==> src/rtl/mips_mc_controller.sv <==
//------------------------------------------------------------------------------
// mips_mc_controller
//
// Multicycle control unit for the parametrised MIPS core. It is a Moore FSM
// with a combinational output decode. Instruction fetch is split into
// CHUNKS = 32/WIDTH memory reads, and every memory access waits on memready.
//
// Parameters:
//   WIDTH       datapath/memory word width (8, 16 or 32)
//
// Optional feature (compile-time macro MIPS_MC_ILLEGAL_TRAP_EN):
//   defined   - an illegal op/funct parks the FSM in a sticky TRAP state
//               (trap=1, no writes) that only reset leaves
//   undefined - an illegal instruction is a one-cycle no-op; trap is tied 0
//
// Ports:
//   clk, reset           clock, synchronous active-high reset
//   op, funct, zero      instruction fields and ALU zero flag from datapath
//   memready             memory completes the current access this cycle
//   pcen, pcsrc          PC write enable and PC source select
//   iord                 memory address select (0 = PC, 1 = ALUOut)
//   memread, memwrite    memory request strobes
//   irwrite              one-hot IR chunk write enable
//   regdst, memtoreg,
//   regwrite             register file controls
//   alusrca, alusrcb,
//   alucontrol           ALU operand selects and operation
//   instr_done           one-cycle pulse in an instruction's final state
//   trap                 illegal-instruction flag
//------------------------------------------------------------------------------
module mips_mc_controller #(
    parameter int WIDTH = 8,
    localparam int CHUNKS = 32 / WIDTH
) (
    input  logic              clk,
    input  logic              reset,
    input  logic [5:0]        op,
    input  logic [5:0]        funct,
    input  logic              zero,
    input  logic              memready,
    output logic              pcen,
    output logic [1:0]        pcsrc,
    output logic              iord,
    output logic              memread,
    output logic              memwrite,
    output logic [CHUNKS-1:0] irwrite,
    output logic              regdst,
    output logic              memtoreg,
    output logic              regwrite,
    output logic              alusrca,
    output logic [1:0]        alusrcb,
    output logic [2:0]        alucontrol,
    output logic              instr_done,
    output logic              trap
);

    // FSM state encoding
    localparam logic [3:0] S_FETCH   = 4'd0;
    localparam logic [3:0] S_DECODE  = 4'd1;
    localparam logic [3:0] S_MEMADR  = 4'd2;
    localparam logic [3:0] S_LWRD    = 4'd3;
    localparam logic [3:0] S_LWWR    = 4'd4;
    localparam logic [3:0] S_SWWR    = 4'd5;
    localparam logic [3:0] S_RTYPEEX = 4'd6;
    localparam logic [3:0] S_RTYPEWR = 4'd7;
    localparam logic [3:0] S_BEQEX   = 4'd8;
    localparam logic [3:0] S_BNEEX   = 4'd9;
    localparam logic [3:0] S_ADDIEX  = 4'd10;
    localparam logic [3:0] S_ADDIWR  = 4'd11;
    localparam logic [3:0] S_JEX     = 4'd12;
    localparam logic [3:0] S_ILLEGAL = 4'd13;

    // Opcodes
    localparam logic [5:0] OP_RTYPE = 6'b000000;
    localparam logic [5:0] OP_LW    = 6'b100011;
    localparam logic [5:0] OP_SW    = 6'b101011;
    localparam logic [5:0] OP_BEQ   = 6'b000100;
    localparam logic [5:0] OP_BNE   = 6'b000101;
    localparam logic [5:0] OP_ADDI  = 6'b001000;
    localparam logic [5:0] OP_J     = 6'b000010;

    // ALU operations
    localparam logic [2:0] ALU_ADD = 3'b010;
    localparam logic [2:0] ALU_SUB = 3'b110;
    localparam logic [2:0] ALU_AND = 3'b000;
    localparam logic [2:0] ALU_OR  = 3'b001;
    localparam logic [2:0] ALU_SLT = 3'b111;

    // Chunk counter is 2 bits wide for every legal WIDTH (at most 4 chunks)
    localparam logic [1:0] LAST_K = 2'(CHUNKS - 1);

    logic [3:0] state_q, state_d;
    logic [1:0] k_q, k_d;
    logic [2:0] rt_alu_q, rt_alu_d;   // R-type ALU op captured in RTYPEEX

    logic       funct_ok;
    logic [2:0] funct_alu;

    // R-type function decode
    always_comb begin
        funct_ok  = 1'b1;
        funct_alu = ALU_ADD;
        case (funct)
            6'b100000: funct_alu = ALU_ADD;
            6'b100010: funct_alu = ALU_SUB;
            6'b100100: funct_alu = ALU_AND;
            6'b100101: funct_alu = ALU_OR;
            6'b101010: funct_alu = ALU_SLT;
            default:   funct_ok  = 1'b0;
        endcase
    end

    // Next-state logic
    // NOTE: every combinational output gets a default before the case so no
    // path leaves it unassigned, which would otherwise infer a latch.
    always_comb begin
        state_d  = state_q;
        k_d      = k_q;
        rt_alu_d = rt_alu_q;
        case (state_q)
            S_FETCH: begin
                if (memready) begin
                    if (k_q == LAST_K) begin
                        state_d = S_DECODE;
                        k_d     = 2'd0;
                    end else begin
                        k_d = k_q + 2'd1;
                    end
                end
            end
            S_DECODE: begin
                case (op)
                    OP_LW, OP_SW: state_d = S_MEMADR;
                    OP_RTYPE:     state_d = S_RTYPEEX;
                    OP_BEQ:       state_d = S_BEQEX;
                    OP_BNE:       state_d = S_BNEEX;
                    OP_ADDI:      state_d = S_ADDIEX;
                    OP_J:         state_d = S_JEX;
                    default:      state_d = S_ILLEGAL;
                endcase
            end
            // Only LW and SW reach MEMADR, so SW vs. not-SW is sufficient
            S_MEMADR: state_d = (op == OP_SW) ? S_SWWR : S_LWRD;
            S_LWRD:   if (memready) state_d = S_LWWR;
            S_SWWR:   if (memready) state_d = S_FETCH;
            S_RTYPEEX: begin
                if (funct_ok) begin
                    state_d  = S_RTYPEWR;
                    rt_alu_d = funct_alu;
                end else begin
                    state_d = S_ILLEGAL;
                end
            end
            S_ADDIEX: state_d = S_ADDIWR;
            S_LWWR, S_RTYPEWR, S_BEQEX, S_BNEEX, S_ADDIWR, S_JEX:
                state_d = S_FETCH;
            S_ILLEGAL: begin
`ifdef MIPS_MC_ILLEGAL_TRAP_EN
                state_d = S_ILLEGAL;
`else
                state_d = S_FETCH;
`endif
            end
            default: begin
                state_d = S_FETCH;
                k_d     = 2'd0;
            end
        endcase
    end

    // State registers
    // NOTE: sequential state uses non-blocking assignments so all registers
    // update together from values sampled at the same clock edge.
    always_ff @(posedge clk) begin
        if (reset) begin
            state_q  <= S_FETCH;
            k_q      <= 2'd0;
            rt_alu_q <= ALU_ADD;
        end else begin
            state_q  <= state_d;
            k_q      <= k_d;
            rt_alu_q <= rt_alu_d;
        end
    end

    // Output decode. Everything is forced low while reset is high, which is
    // what makes a reset during a memory wait abandon the access at once.
    always_comb begin
        pcen       = 1'b0;
        pcsrc      = 2'b00;
        iord       = 1'b0;
        memread    = 1'b0;
        memwrite   = 1'b0;
        irwrite    = '0;
        regdst     = 1'b0;
        memtoreg   = 1'b0;
        regwrite   = 1'b0;
        alusrca    = 1'b0;
        alusrcb    = 2'b00;
        alucontrol = 3'b000;
        instr_done = 1'b0;
        trap       = 1'b0;
        if (!reset) begin
            case (state_q)
                S_FETCH: begin
                    memread    = 1'b1;
                    alusrcb    = 2'b01;
                    alucontrol = ALU_ADD;
                    // IR chunk load and PC+1 happen only on the completing cycle
                    if (memready) begin
                        irwrite = CHUNKS'(1) << k_q;
                        pcen    = 1'b1;
                    end
                end
                S_DECODE: begin
                    alusrcb    = 2'b11;
                    alucontrol = ALU_ADD;
                end
                S_MEMADR, S_ADDIEX: begin
                    alusrca    = 1'b1;
                    alusrcb    = 2'b10;
                    alucontrol = ALU_ADD;
                end
                S_LWRD: begin
                    iord    = 1'b1;
                    memread = 1'b1;
                end
                S_LWWR: begin
                    regwrite   = 1'b1;
                    memtoreg   = 1'b1;
                    instr_done = 1'b1;
                end
                S_SWWR: begin
                    iord       = 1'b1;
                    memwrite   = 1'b1;
                    instr_done = memready;
                end
                S_RTYPEEX: begin
                    alusrca    = 1'b1;
                    alucontrol = funct_alu;
                end
                S_RTYPEWR: begin
                    regdst     = 1'b1;
                    regwrite   = 1'b1;
                    alucontrol = rt_alu_q;
                    instr_done = 1'b1;
                end
                S_BEQEX, S_BNEEX: begin
                    alusrca    = 1'b1;
                    alucontrol = ALU_SUB;
                    pcsrc      = 2'b01;
                    pcen       = (state_q == S_BEQEX) ? zero : ~zero;
                    instr_done = 1'b1;
                end
                S_ADDIWR: begin
                    regwrite   = 1'b1;
                    instr_done = 1'b1;
                end
                S_JEX: begin
                    pcsrc      = 2'b10;
                    pcen       = 1'b1;
                    instr_done = 1'b1;
                end
                S_ILLEGAL: begin
`ifdef MIPS_MC_ILLEGAL_TRAP_EN
                    trap = 1'b1;
`else
                    instr_done = 1'b1;
`endif
                end
                default: ;
            endcase
        end
    end

endmodule

==> config.mk <==
export PLATFORM = ihp-sg13g2
export DESIGN_NAME = mips_mc_controller
export DESIGN_NICKNAME = d
export VERILOG_FILES = /design/src/rtl/mips_mc_controller.sv
export SDC_FILE = /design/constraint.sdc
export NUM_CORES = 1
export LEC_CHECK = 0
export ABC_AREA = 1
export BUFFER_PORTS_ARGS = -buffer_cell sg13g2_buf_1
export CAP_MARGIN = 30
export CELL_PAD_IN_SITES_DETAIL_PLACEMENT = 0
export CELL_PAD_IN_SITES_GLOBAL_PLACEMENT = 2
export CORE_MARGIN = 20
export CORE_UTILIZATION = 31
export CTS_BUF_LIST = sg13g2_buf_2
export CTS_CLUSTER_SIZE = 6
export DETAILED_ROUTE_END_ITERATION = 12
export GPL_TIMING_DRIVEN = 0
export HOLD_SLACK_MARGIN = 0.05
export PLACE_DENSITY_LB_ADDON = 0.2
export SYNTH_ARGS = -nofsm -noshare
export SYNTH_HDL_FRONTEND = slang
export SYNTH_SLANG_ARGS = --single-unit
==> constraint.sdc <==
create_clock -name clk -period 1.9 [get_ports clk]
set_input_delay 0.38 -clock clk [delete_from_list [all_inputs] [get_ports clk]]
set_output_delay 0.38 -clock clk [all_outputs]
set_load 0.03 [all_outputs]
==> impl_metrics.json <==
{
  "status": "completed",
  "worst-path-stages": 6,
  "yosys_warnings": 1,
  "comb_power_share_pct": 51.6,
  "ant_nets": 0,
  "grt_pass1_vias": 1130,
  "max-vdd-ir-drop_mv": 2.44,
  "startpoint_type": "register",
  "clk_latency_ns": 0.16,
  "final_cell_mix": "buf_1 (37), nand2_1 (32), inv_1 (21)",
  "place_congestion": 0.517,
  "pin_count": 37,
  "r2r_start": "state_q[1]",
  "fill_cells": 361,
  "cp_max_fo": 7,
  "final_common_cell": "buf_1",
  "critPathSlowestCell": "dfrbpq_1",
  "startpoint": "state_q[2]",
  "p_int_w": 0.000489,
  "cts_root_buf": "buf_2",
  "synthCells": 160,
  "path_class": "register to output pin",
  "crit_family": "simple AND/OR/NAND/NOR gates",
  "rsz0062_at_grt": "no",
  "drt_wl_total_um": 4100,
  "drcViolationCount": 0,
  "swShare_pct": 45.6,
  "fin_crit_ns": 1.58,
  "cts_tree": "built",
  "io_buffers": 34,
  "finalHoldViolations": 0,
  "antenna_cells": 0,
  "die_h_um": 114,
  "p_seq_share_pct": 39.7,
  "cap_violations": 0,
  "clockBufferDepth": 2,
  "hold_path_class": "register to register",
  "grt_pass1_wl_um": 6710,
  "die-area_sq_um": 12900,
  "place_hpwl_um": 3590,
  "cts_setup_buffers": 0,
  "synth-seq-cells": 9,
  "hold_depth": 2,
  "tns_ns": 0,
  "reg2regPathDepth": 8,
  "p_per_area_nw_per_um2": 444,
  "ys_seq_area_share_pct": 26.2,
  "grt_max_degree": 9,
  "taps": 0,
  "wl_per_cell_um": 19.8,
  "cts_hold_buf": 0,
  "initial_core_util_pct": 33.6,
  "track_usage_pct": 4.66,
  "setup_viol": 0,
  "path_buf_inv": 2,
  "final_area_sq_um": 2020,
  "gr-total-overflow": 0,
  "cp.arrival_ns": 1.20,
  "drv_fanout": 0,
  "max_freq_mhz": 635,
  "std_cell_rows": 18,
  "firstDrtPassIters": 3,
  "path_clk_slew_ns": 0.06,
  "period_share_pct": 82.9,
  "areaGrowthSynthToFinish_pct": 20.5,
  "cts.htree.levels": 1,
  "path_cells": "nor2_2 > nand2_2 > inv_2 > nand3_1 > nor3_1 > buf_1",
  "worstPathRequired_ns": 1.52,
  "critPathMaxStageDelay_ns": 0.27,
  "avgViaCountPerCell": 5.34,
  "clkPwrFrac_pct": 8.7,
  "yosysUniqueCellTypes": 25,
  "core_sq_um": 5000,
  "slew_headroom_pct": 92.5,
  "p_sw_w": 0.000410,
  "crit_path_end_kind": "output pin",
  "netlist_area_sq_um": 1680,
  "numClockSinks": 9,
  "post_synth.cell_area_avg_sq_um": 10.5,
  "ctsResizeCount": 0,
  "cts_buffers": 3,
  "worst_pin_slew_ns": 0.188,
  "initialDrtViolationCount": 81,
  "drive_above_1_share_pct": 8.70,
  "vias": 1106,
  "dpl_cell_area_sq_um": 1990,
  "p_leak_nw": 186,
  "slew_violations": 0,
  "worstHoldStart": "rt_alu_q[2]",
  "die_x_um": 114,
  "skew_ns": 0.00490,
  "fin_nets": 224,
  "antenna_found_initial": 0
}
through the flow:
stage | power, W | worst slack, ns | util, % | hold WS [ns] | instances
after floorplan | 0.000706 | 0.417 | - | 0.280 | 168
after global placement | 0.000829 | 0.356 | 39.7 | 0.295 | 202
after detailed placement | 0.000833 | 0.361 | 39.9 | 0.298 | 203
after CTS | 0.000913 | 0.302 | 40.5 | 0.319 | 207
after global routing | 0.000986 | 0.160 | 40.5 | 0.339 | 207
final | 0.000899 | 0.325 | 40.5 | 0.315 | 207
logic make-up after synthesis:
kind of cell	after synthesis	share of synthesized area, %
other cells	2	0.864
flops	9	26.2
simple gates	91	45.4
buf+inv	27	9.83
xor+xnor	1	0.864
compound gates	30	16.8
synth_stat cells:
master	n	area, sq um
nand2_2	7	76.2
nor3_1	11	99.8
nor2_1	19	138
nand2_1	32	232
o21ai_1	11	99.8
nor2b_1	5	45.4
nor2_2	2	21.8
and3_1	1	12.7
inv_1	20	109
buf_2	1	9.07
a21o_1	1	12.7
xor2_1	1	14.5
buf_1	2	14.5
inv_2	3	21.8
nand2b_1	2	18.1
a22oi_1	1	10.8
tielo	1	7.26
inv_4	1	10.9
nand3_1	10	90.7
a221oi_1	1	14.5
tiehi	1	7.26
a21oi_1	16	145
dfrbpq_1	9	441
nor3_2	1	16.3
nand4_1	1	10.9
power by group through the flow:
stage               registers (W)  logic [W]  clock network (W)
global route             0.000363   0.000530          0.0000931
floorplan                0.000350   0.000356                  0
finish                   0.000357   0.000464          0.0000778
detailed placement       0.000362   0.000470                  0
global placement         0.000363   0.000466                  0
CTS                      0.000358   0.000472          0.0000840
final cells by class:
cell class	instances	area (sq um)	share of cell area, %
Clock buffer	3	27.2	1.34
Timing Repair Buffer	35	254	12.5
Clock inverter	1	5.44	0.269
Tie cell	10	72.6	3.58
Buffer	3	23.6	1.16
Multi-Input combinational cell	122	1060	52.3
Sequential cell	9	441	21.8
Inverter	24	142	6.99
final timing paths:
check,endpoint,slack [ns]
hold reg to reg,rt_alu_q[2],0.32
setup reg to reg,rt_alu_q[0],0.85
hold / removal,rt_alu_q[2],0.32
setup / recovery,irwrite[1],0.32
flip-flops by register name, summed over array words and instances, names as in the netlist:
name      flops
k_q           2
rt_alu_q      3
state_q       4
per-layer routing:
layer,routed length (um),GRT usage [%],vias to the layer above
Metal5,0,0,-
Metal4,71,0,0
Metal3,2090,8.15,15
Metal2,1930,10.8,486
Metal1,-,-,605
worst register-to-register path, stage by stage, from the launching register on:
cell and delay (ns):
dfrbpq_1 0.28, inv_1 0.09, nor2_1 0.11, nand2_1 0.11, inv_2 0.06, nand2_2 0.08
inv_1 0.08, nand2_1 0.06, a21oi_1 0.07
(Power assumes the default switching activity.)
